### config.mk
export PLATFORM = ihp-sg13g2
export DESIGN_NAME = cam_capture_win
export DESIGN_NICKNAME = d
export VERILOG_FILES = /design/src/rtl/cam_capture_win.sv
export SDC_FILE = /design/constraint.sdc
export NUM_CORES = 1
export LEC_CHECK = 0
export ABC_AREA = 1
export ABC_CLOCK_PERIOD_IN_PS = 1900
export BUFFER_PORTS_ARGS = -buffer_cell sg13g2_buf_2
export CAP_MARGIN = 20
export CELL_PAD_IN_SITES_DETAIL_PLACEMENT = 1
export CELL_PAD_IN_SITES_GLOBAL_PLACEMENT = 1
export CORE_AREA = 20 20 153 156
export CTS_CLUSTER_SIZE = 6
export DETAILED_ROUTE_END_ITERATION = 12
export DIE_AREA = 0 0 173 176
export GPL_TIMING_DRIVEN = 0
export PLACE_DENSITY_LB_ADDON = 0.1
export RECOVER_POWER = 50
export SKIP_LAST_GASP = 1
export SLEW_MARGIN = 5
export SYNTH_ARGS = -nofsm -noshare
export SYNTH_HDL_FRONTEND = slang
export SYNTH_SLANG_ARGS = --single-unit
### constraint.sdc
create_clock -name i_pclk -period 1.9 [get_ports i_pclk]
set_clock_uncertainty 0.1 [all_clocks]
set_input_delay 0.285 -clock i_pclk [delete_from_list [all_inputs] [get_ports i_pclk]]
set_output_delay 0.285 -clock i_pclk [all_outputs]
set_load 0.01 [all_outputs]
### src/rtl/cam_capture_win.sv
// OV7670 byte-pair pixel capture in the pixel-clock domain: pairs bytes into
// RGB444/RGB565 pixels, optionally decimates 2x, and emits linear frame-buffer writes.
module cam_capture_win #(
    parameter int unsigned FMT      = 0,
    parameter int unsigned H_ACTIVE = 640,
    parameter int unsigned V_ACTIVE = 480,
    parameter int unsigned DECIM    = 1,
    parameter int unsigned ADDR_W   = 19
) (
    input  logic              i_pclk,
    input  logic              i_rst_n,
    input  logic              i_vsync,
    input  logic              i_href,
    input  logic [7:0]        i_D,
    input  logic              i_cam_done,
    output logic [ADDR_W-1:0] o_pix_addr,
    output logic [15:0]       o_pix_data,
    output logic              o_wren,
    output logic              o_frame_done,
    output logic [7:0]        o_frame_cnt,
    output logic              o_line_err,
    output logic              o_ovf_err
);

    localparam int unsigned LINE_BYTES = 2 * H_ACTIVE;
    localparam int unsigned BC_W       = $clog2(LINE_BYTES + 2);
    localparam int unsigned PX_W       = $clog2(H_ACTIVE + 1) + 1;
    localparam int unsigned LN_W       = $clog2(V_ACTIVE + 1) + 1;
    localparam int unsigned AC_W       = ADDR_W + 1;
    localparam int unsigned MAX_PIX    = (H_ACTIVE / DECIM) * (V_ACTIVE / DECIM);

    typedef enum logic [1:0] {
        ST_WAIT = 2'd0,
        ST_IDLE = 2'd1,
        ST_DATA = 2'd2
    } state_t;

    state_t          state, next_state;
    logic            vs_r1, vs_r2;
    logic            href_d;
    logic            phase;
    logic [7:0]      hi_byte;
    logic [BC_W-1:0] byte_cnt;
    logic [PX_W-1:0] px_idx;
    logic [LN_W-1:0] line_idx;
    logic [AC_W-1:0] addr;

    logic            vs_fall_c, vs_rise_c;
    logic            start_c, end_c;
    logic            line_end_c;
    logic            keep_c, full_c;
    logic [BC_W-1:0] byte_inc_c, line_bytes_c;
    logic [15:0]     pix_c;

    assign vs_fall_c = !vs_r1 && vs_r2;
    assign vs_rise_c = vs_r1 && !vs_r2;

    // Frame sequencing: configuration gate, blanking, active frame
    always_comb begin
        next_state = state;
        start_c    = 1'b0;
        end_c      = 1'b0;
        case (state)
            ST_WAIT: if (vs_fall_c && i_cam_done) next_state = ST_IDLE;
            ST_IDLE: if (vs_fall_c) begin
                next_state = ST_DATA;
                start_c    = 1'b1;
            end
            ST_DATA: if (vs_rise_c) begin
                next_state = ST_IDLE;
                end_c      = 1'b1;
            end
            default: next_state = ST_WAIT;
        endcase
    end

    // Vsync rising while href is still high closes the line as well
    assign line_end_c   = (state == ST_DATA) && href_d && (!i_href || vs_rise_c);
    assign byte_inc_c   = (byte_cnt == '1) ? byte_cnt : byte_cnt + BC_W'(1);
    assign line_bytes_c = i_href ? byte_inc_c : byte_cnt;
    assign keep_c       = (DECIM == 1) || (!px_idx[0] && !line_idx[0]);
    assign full_c       = (addr == AC_W'(MAX_PIX));
    assign pix_c        = (FMT == 1) ? {hi_byte, i_D} : {4'b0000, hi_byte[3:0], i_D};

    always_ff @(posedge i_pclk or negedge i_rst_n) begin
        if (!i_rst_n) state <= ST_WAIT;
        else          state <= next_state;
    end

    // Byte pairing, decimation, addressing and per-frame status
    always_ff @(posedge i_pclk or negedge i_rst_n) begin
        if (!i_rst_n) begin
            vs_r1        <= 1'b0;
            vs_r2        <= 1'b0;
            href_d       <= 1'b0;
            phase        <= 1'b0;
            hi_byte      <= 8'd0;
            byte_cnt     <= '0;
            px_idx       <= '0;
            line_idx     <= '0;
            addr         <= '0;
            o_pix_addr   <= '0;
            o_pix_data   <= 16'd0;
            o_wren       <= 1'b0;
            o_frame_done <= 1'b0;
            o_frame_cnt  <= 8'd0;
            o_line_err   <= 1'b0;
            o_ovf_err    <= 1'b0;
        end else begin
            vs_r1        <= i_vsync;
            vs_r2        <= vs_r1;
            href_d       <= i_href;
            o_wren       <= 1'b0;
            o_frame_done <= 1'b0;
            if (start_c) begin
                addr       <= '0;
                byte_cnt   <= '0;
                px_idx     <= '0;
                line_idx   <= '0;
                phase      <= 1'b0;
                o_line_err <= 1'b0;
                o_ovf_err  <= 1'b0;
            end else if (state == ST_DATA) begin
                if (i_href) begin
                    byte_cnt <= byte_inc_c;
                    phase    <= ~phase;
                    if (!phase) begin
                        hi_byte <= i_D;
                    end else begin
                        px_idx <= px_idx + PX_W'(1);
                        if (keep_c) begin
                            if (full_c) begin
                                o_ovf_err <= 1'b1;
                            end else begin
                                o_wren     <= 1'b1;
                                o_pix_data <= pix_c;
                                o_pix_addr <= addr[ADDR_W-1:0];
                                addr       <= addr + AC_W'(1);
                            end
                        end
                    end
                end
                // A dangling high byte is dropped by forcing the phase back to 0
                if (line_end_c) begin
                    phase    <= 1'b0;
                    byte_cnt <= '0;
                    px_idx   <= '0;
                    line_idx <= line_idx + LN_W'(1);
                    if (line_bytes_c != BC_W'(LINE_BYTES)) o_line_err <= 1'b1;
                end
                if (end_c) begin
                    o_frame_done <= 1'b1;
                    o_frame_cnt  <= o_frame_cnt + 8'd1;
                end
            end
        end
    end

endmodule
==> impl_metrics.ini, run 1 <==
[status]
status = finished, violations left
violations = max-fanout violations

[timing]
hold_viol_final = 0
tns_ns = 0
min_period_ns = 1.742
rsz0062_at_grt = false
drv_slew = 0
relSlewSlack = 0.8612
max_freq_mhz = 574.1
finalCritPeriodShare = 0.9167
worstMarginPinSlew_ns = 0.3481
timing.final.setup_violations = 0
drv_fanout = 1

[grt]
grt_pass1_wl_mm = 21.54
grt_pass1_vias = 3221
grtUsageTotal = 0.06258
grt_busiest_layer = Metal2
antenna_found_initial = 0
grt_start_max_net_pins = 17
grt_use_metal4 = 0
grtUsagemetal2 = 0.1661
overflow = 0
metal3_usage = 0.09358

[place]
hpwlAfterDp_mm = 10.58
gp_congestion = 0.5005
portBuffers = 55

[clock_network]
clk_latency_ns = 0.33
cts_root_buffer = buf_4
clock_sinks = 84
htree_levels = 4
cts_buffers = 17
clockBufferDepth = 2
tritoncts = done
path_clk_slew_ns = 0.03

[synth]
ys_top_cells_by_count = 84 x dfrbpq_1, 69 x nand2_1, 45 x inv_1, 45 x o21ai_1, 39 x nor2_1
synthCells = 404
ys_seq_area_frac = 0.5989
synth_cell_types = 30
synth-seq-cells = 84
synth_area_leaders = dfrbpq_1 60%, nand2_1 7.3%, o21ai_1 5.9%
synthFlopType = dfrbpq_1
synth_largest_area_cell = dfrbpq_1
synth.top_cell.area_share = 0.5989
synth.avg_cell_area_um2 = 17.01
syn_area_um2 = 6871
yosysWarnings = 1
synth_most_common_cell = dfrbpq_1

[pwr]
netSwitchingFraction = 0.2048
clock_power_share = 0.244
p_leak_nw = 584.8
comb_power_share = 0.123
seqPwrFrac = 0.632
total_power_mw = 4.662
p_per_area_nw_per_um2 = 583.3
p_int_mw = 3.707
ir_worst_vdd_uv = 20350
p_sw_uw = 954.9

[drt]
via_per_inst = 5.673
firstDrtPassIters = 4
routed_wl_mm = 13.57
ant_nets = 0
wl_per_cell_um = 26.25
via_count = 2933
route.detailed.drc = 0
drt_iter0_drc = 111

[final_layout]
drive_above_1_share = 0.1064
nNetsFinal = 520
register_area_um2 = 4115
insertedDiodeCount = 0
fill_cells = 1229
multiInputGateArea_um2 = 2364
area_growth_pct = 16.32

[setup_path]
worstSetupStartpointType = input pin
worst-setup-path-type = in -> reg
critPathCaptureType = flop
regToRegSetupSlack_ns = 0.21
cp_max_fo = 8
arrival_ns = 1.83
cp.required_ns = 1.99

[die]
start_util = 0.3920
coreArea_um2 = 17530
io_pins = 60
die_h_um = 176
die_x_um = 173
die-area_um2 = 30450
rows = 35
taps = 0

[hold_path]
min_path_type = in -> reg

[run]
max-cap-violations = 0
routing by layer:
| metal | vias to the layer above | wire length [um] |
|---|---|---|
| Metal1 | 1589 | - |
| Metal4 | 0 | 40 |
| Metal2 | 1331 | 7882 |
| Metal3 | 13 | 5646 |
| Metal5 | - | 0 |
through the flow:
stage | hold slack [ns] | instances | instance area, um2 | setup WS, ns | util
2_1_floorplan | 0.09302 | 407 | 6893 | 0.5450 | -
3_3_place_gp | 0.09692 | 462 | 7392 | 0.1604 | 0.4217
3_5_place_dp | 0.1010 | 486 | 7566 | 0.1140 | 0.4317
4_1_cts | 0.03079 | 517 | 8056 | 0.09706 | 0.4596
5_1_grt | 0.02181 | 517 | 7992 | 0.02092 | 0.4560
6_report | 0.04632 | 517 | 7992 | 0.1582 | 0.4560
timing repair:
item	4_1_cts	5_1_grt
setup buffers	0	0
endpoints found under the hold margin	2	0
gates resized for setup	0	2
hold buffers	2	0
endpoints found under the setup margin	0	9
path summary, 6_finish.rpt:
| path | end | depth (start not counted) | start |
|---|---|---|---|
| worst max-delay path | addr[8] | 12 | i_href |
| worst min-delay path | o_pix_data[1] | 3 | i_D[1] |
| worst max register to register | o_pix_addr[5] | 12 | addr[13] |
| worst min register to register | vs_r2 | 0 | vs_r1 |
| max in group asynchronous | o_pix_addr[5] | 5 | i_rst_n |
| min in group asynchronous | byte_cnt[0] | 2 | i_rst_n |
worst max-delay path, stage by stage:
cell and delay [ns]:
dlygate4sd3_1 0.36, buf_1 0.15, and3_2 0.20, nand2_1 0.06
buf_4 0.10, inv_2 0.04, buf_4 0.09, buf_1 0.18
nand2_1 0.11, nor2_1 0.10, nor2_1 0.06, nor3_1 0.09
placed cells by master, fill, tap and decap left out, types with 11 or more instances in the layout:
master	n
nor3_1	23
a21oi_1	16
nor2_1	38
buf_1	69
buf_8	16
nand2_1	70
o21ai_1	45
nand3_1	11
inv_1	58
buf_2	22
dfrbpq_1	84
logic make-up (layout without fill, tap and decap cells):
family                 after synthesis  count (layout)  synth area share
AND/OR/NAND/NOR                    170             170            0.2049
flip-flops                          84              84            0.5989
AO/OA/AOI/OAI                       66              66           0.08951
buffers and inverters               62             172           0.05598
XOR/XNOR                            11              11           0.02324
multiplexers                        10              10           0.02641
other                                1               4          0.001056
layout make-up:
type                    count  share of cell area
clock inverters            12            0.008173
tie cells                   4            0.003632
multi-input cells         257              0.2958
flip-flops and latches     84              0.5149
repair buffers             81             0.08059
plain buffers              14             0.01476
clock buffers              17             0.04904
inverters                  48             0.03314
power groups by stage:
stage | registers [mW] | logic, mW | clock network (mW)
after floorplan | 2.97 | 0.325 | 0
after global placement | 2.97 | 0.579 | 0
after detailed placement | 2.98 | 0.608 | 0
after CTS | 2.95 | 0.614 | 1.17
after global routing | 2.98 | 0.656 | 1.24
final | 2.95 | 0.575 | 1.14
flip-flops by register name (all words and copies together) (netlist names), 2 cells and up:
register,cells
o_pix_addr,19
byte_cnt,11
state,2
addr,20
o_pix_data,12
o_frame_cnt,8
hi_byte,4
Power figures use the tool's default switching activity.
==> run 2, diff against run 1 <==
Settings changed: GPL_TIMING_DRIVEN 0 to not set, SETUP_SLACK_MARGIN set to 0.3.
==> run 2 against run 1 <==
- the run still ends with max-fanout violations unresolved
- global-route usage shrank 0.39 points
- design area grew 0.59%
- sequential share of layout area decreased by 0.30 points
- fmax up 11%
- clock power about the same
- non-clock buffer count up 1
- sequential cell count unchanged
- first-iteration DRC count is 30% lower
- utilization grew 0.27 points
- total power about the same
- critical path depth down 3
- wire length fell by 6.5%
- critical endpoint is now addr[7]
- largest power group unchanged
==> impl_metrics.ini, run 2 (synthesis gave the netlist of run 1 again) <==
[grt]
overflow = 0
antenna_found_initial = 0
grt_pass1_wl_mm = 20.61
grtUsageTotal = 0.05864
grt_start_max_net_pins = 17
grt_pass1_vias = 3265

[hold_path]
min_path_type = in -> reg

[clock_network]
htree_levels = 4
tritoncts = done
cts_buffers = 17
cts_root_buffer = buf_4
path_clk_slew_ns = 0.03
clk_latency_ns = 0.33
clock_sinks = 84
clockBufferDepth = 2

[final_layout]
nNetsFinal = 521
mostFrequentLayoutCell = dfrbpq_1
largest_reg_flops = 20
largest_register = addr
area_growth_pct = 17.01
post-route-util = 0.4587
layout_common_cells = 84 x dfrbpq_1, 68 x nand2_1, 58 x inv_1, 48 x buf_1, 46 x buf_2
drive_above_1_share = 0.1525
insertedDiodeCount = 0
top_regs = addr: 20 flops, o_pix_addr: 19 flops, o_pix_data: 12 flops

[setup_path]
critical_path.max_stage_delay_ns = 0.24
path_cells = inv_1, nor2_1, and3_2, nand2_2, buf_1, buf_2, nor2_1, nor2_1, nor3_1
critPathCaptureType = flop
cp.required_ns = 2.00
worst-setup-path-type = reg -> reg
crit_top_cell = nor2_1
startpoint = state[1]
cp_max_fo = 7
r2r-end = addr[7]
rr_worst_depth = 9
cp-endpoint = addr[7]
regToRegSetupSlack_ns = 0.33
rr_startpoint = state[1]
worstSetupStartpointType = flop
crit_path_top_delay_cell = and3_2
arrival_ns = 1.67

[drt]
routed_wl_mm = 12.69
metal2_length_mm = 7.328
via_count = 2932
via_per_inst = 5.660
wl_metal4_um = 48
wl_per_cell_um = 24.50
firstDrtPassIters = 4
ant_nets = 0
wl_metal3_mm = 5.312
route.detailed.drc = 0
drt_iter0_drc = 78

[timing]
worstMarginPinSlew_ns = 0.3921
min_period_ns = 1.569
finalCritPeriodShare = 0.8259
tns_ns = 0
rsz0062_at_grt = true
drv_fanout = 1
max_freq_mhz = 637.2
relSlewSlack = 0.8436
timing.final.setup_violations = 0
drv_slew = 0
hold_viol_final = 0

[die]
io_pins = 60
coreArea_um2 = 17530
start_util = 0.3920
taps = 0
die-area_um2 = 30450
rows = 35
die_h_um = 176
die_x_um = 173

[pwr]
ir_worst_vdd_uv = 6696
p_leak_nw = 583.7
p_per_area_nw_per_um2 = 580.0

[place]
portBuffers = 55
gp_congestion = 0.5072
hpwlAfterDp_mm = 9.952

[status]
status = finished, violations left
violations = max-fanout violations

[run]
max-cap-violations = 0
run 2: area by class of cell:
type	instances	area, um2
Fill cell	1227	9488
Clock inverter	12	65.32
Sequential cell	84	4115
Multi-Input combinational cell	257	2375
Inverter	48	264.9
Clock buffer	17	391.9
Tie cell	4	29.03
Timing Repair Buffer	96	798.3
run 2: worst min-delay path by stage:
| stage | end | startpoint | cells past startpoint |
|---|---|---|---|
| final | o_pix_data[5] | i_D[5] | 2 |
| after global routing | o_pix_data[5] | i_D[5] | 2 |
| after CTS | o_pix_data[4] | i_D[4] | 2 |
| after detailed placement | vs_r2 | vs_r1 | 0 |
| after global placement | vs_r2 | vs_r1 | 0 |
| after floorplan | vs_r2 | vs_r1 | 0 |
run 2: metrics by stage:
stage	hold slack [ns]	instances	cell area [um2]	power, mW	setup slack (ns)
3_3_place_gp	0.09519	479	7503	3.562	0.2938
6_report	0.04601	518	8040	4.663	0.3307
4_1_cts	0.02613	510	7994	4.711	0.3013
3_5_place_dp	0.09807	479	7503	3.578	0.2132
2_1_floorplan	0.09302	407	6893	3.298	0.5450
5_1_grt	0.01333	518	8040	4.882	0.1378
run 2: routing by layer:
metal	vias up	part of all wire	GRT usage
Metal1	1591	-	-
Metal2	1333	0.58	0.1498
Metal3	8	0.42	0.09200
Metal4	0	0.0038	0
Metal5	-	0	0
run 2: power by group:
group,switching (mW),internal (mW),total (mW)
clock,0.470,0.653,1.12
sequential,0.135,2.82,2.95
combinational,0.335,0.253,0.588
total,0.940,3.72,4.66
run 2: repair_timing:
item	in CTS	in global routing
hold endpoints to repair	2	0
gates resized for setup	1	8
setup endpoints to repair	4	34
cloned	0	0
hold buffers	2	0
setup buffers	0	8
pin swaps	0	1
run 2: worst max-delay path, delay by kind of cell, from the launching register on:
family	cells	cell delay, ns
buffers and inverters	3	0.32
DFF	1	0.19
and+or+nand+nor	6	0.81
==> run 3, diff against run 2 <==
Settings changed: ABC_CLOCK_PERIOD_IN_PS 1900 to 1350.
Clock period 1.9 ns to 1.35 ns, I/O delays scaled along.
==> run 3 against run 2 <==
- the run ends with max-fanout violations, negative setup slack unresolved
- sequential cell count did not move
- wire length up 28%
- via count is 20% higher
- register-to-register slack worse by 0.35 ns
- first-iteration DRC count is 68% higher
- hold slack better by 0.036 ns
- design area increased by 27%
- utilization grew 12 points
- worst setup slack got worse by 0.35 ns
- total power grew 53%
- critical endpoint is now addr[17]
==> impl_metrics.ini, run 3 (synthesis gave the netlist of run 1 again) <==
[drt]
routed_wl_mm = 16.30
ant_nets = 0
drt_iter0_drc = 131
wl_per_cell_um = 25.19
wl_metal3_mm = 6.086
firstDrtPassIters = 4
route.detailed.drc = 0
via_count = 3529
via_per_inst = 5.454
highest_layer = Metal4
wl_metal4_um = 234
metal2_length_mm = 9.978

[clock_network]
cts_root_buffer = buf_4
path_clk_slew_ns = 0.04
htree_levels = 4
clockBufferDepth = 2
tritoncts = done
clock_sinks = 84
clk_latency_ns = 0.35
cts_buffers = 17

[die]
coreArea_um2 = 17530
die-area_um2 = 30450
start_util = 0.3920
die_h_um = 176
taps = 0
io_pins = 60
die_x_um = 173
rows = 35

[grt]
grt_start_max_net_pins = 17
grt_pass1_wl_mm = 24.20
grtUsageTotal = 0.06937
antenna_found_initial = 0
grt_pass1_vias = 3724
overflow = 0

[timing]
min_period_ns = 1.373
drv_slew = 0
drv_fanout = 1
hold_slack_ns = 0.08226
relSlewSlack = 0.9002
hold_viol_final = 0
worstMarginPinSlew_ns = 0.2501
timing.final.setup_violations = 3
max_freq_mhz = 728.4
rsz0062_at_grt = true
setup_ws_ns = -0.02288
finalCritPeriodShare = 1.017

[pwr]
p_per_area_nw_per_um2 = 698.3
total_power_mw = 7.124
p_leak_nw = 463.1
ir_worst_vdd_uv = 5341

[final_layout]
fin_cells = 647
insertedDiodeCount = 0
mostFrequentLayoutCell = buf_1
top_regs = addr: 20 flops, o_pix_addr: 19 flops, o_pix_data: 12 flops
layout_common_cells = 112 x buf_1, 76 x buf_2, 61 x dfrbpq_1, 45 x inv_1, 45 x o21ai_1
drive_above_1_share = 0.4065
largest_register = addr
area_growth_pct = 48.48
nNetsFinal = 647
largest_reg_flops = 20

[setup_path]
crit_path_top_delay_cell = dfrbpq_2
worstSetupStartpointType = flop
path_cells = nand2_2, nor3_2, nand2_2, nor2_2, nand3_1, nor3_2, buf_2, nand2_2, nand2_2, a21oi_1
crit_top_cell = nand2_2
arrival_ns = 1.49
critical_path.max_stage_delay_ns = 0.20
cp.required_ns = 1.47
critPathCaptureType = flop
cp_max_fo = 3
worst-setup-path-type = reg -> reg

[status]
status = finished, violations left
violations = max-fanout violations, negative setup slack

[place]
hpwlAfterDp_mm = 10.45
dp_cells = 511
gp_congestion = 0.4975
portBuffers = 55

[hold_path]
min_path_type = in -> async

[run]
max-cap-violations = 0
## run 3: changes by cell type in the layout (fill, tap and decap cells not counted), sizes merged
cell         change
buf            +121
dlygate4sd3      +8
## run 3: metrics by stage
| stage | cell area (um2) | worst slack (ns) | TNS [ns] | util |
|---|---|---|---|---|
| 3_3_place_gp | 7913 | 0.005548 | 0 | 0.4514 |
| 6_report | 10200 | -0.02288 | -0.05432 | 0.5821 |
| 2_1_floorplan | 7016 | 0.07227 | 0 | - |
| 4_1_cts | 9703 | 0.04184 | 0 | 0.5536 |
| 3_5_place_dp | 7913 | -0.03579 | -0.03579 | 0.4514 |
| 5_1_grt | 10200 | -0.06548 | -0.5334 | 0.5821 |
## run 3: final timing paths
check / from / endpoint / slack (ns) / cells after the start
setup / recovery: addr[1] / addr[17] / -0.02 / 10
hold / removal: i_rst_n / vs_r2 / 0.08 / 1
setup reg to reg: addr[1] / addr[17] / -0.02 / 10
hold reg to reg: vs_r1 / vs_r2 / 0.12 / 0
max in group asynchronous: i_rst_n / o_pix_addr[18] / 0.49 / 3
min in group i_pclk: i_cam_done / state[0] / 0.08 / 4
## run 3: cell type report
cell class,instances,area (um2)
Timing Repair Buffer,222,2459
Multi-Input combinational cell,257,2780
Clock buffer,20,413.7
Clock inverter,12,65.32
Sequential cell,84,4157
Fill cell,1159,7325
Inverter,48,299.4
Tie cell,4,29.03
## run 3: timing repair
item / 4_1_cts / 5_1_grt
setup endpoints to repair: 75 / 76
setup buffers: 61 / 33
endpoints found under the hold margin: 14 / 0
gates resized for setup: 106 / 62
pin swaps: 34 / 36
hold buffers: 10 / 0
## run 3: per-layer routing
layer   vias to the layer above  global-route usage
Metal3                       38             0.09920
Metal1                     1847                   -
Metal2                     1644              0.1901
Metal5                        -                   0
Metal4                        0                   0
## run 3: where the power goes
part	switching [mW]	internal, mW	total (mW)
clock network	0.710	0.946	1.66
registers	0.192	3.98	4.17
logic	0.672	0.621	1.29
total	1.57	5.55	7.12
## run 3: critical path: cells and delay by family, from the launching register on
family	cells	cell delay (ns)
AND/OR/NAND/NOR	8	0.80
flip-flops	1	0.20
buffers and inverters	1	0.12
AO/OA/AOI/OAI	1	0.03
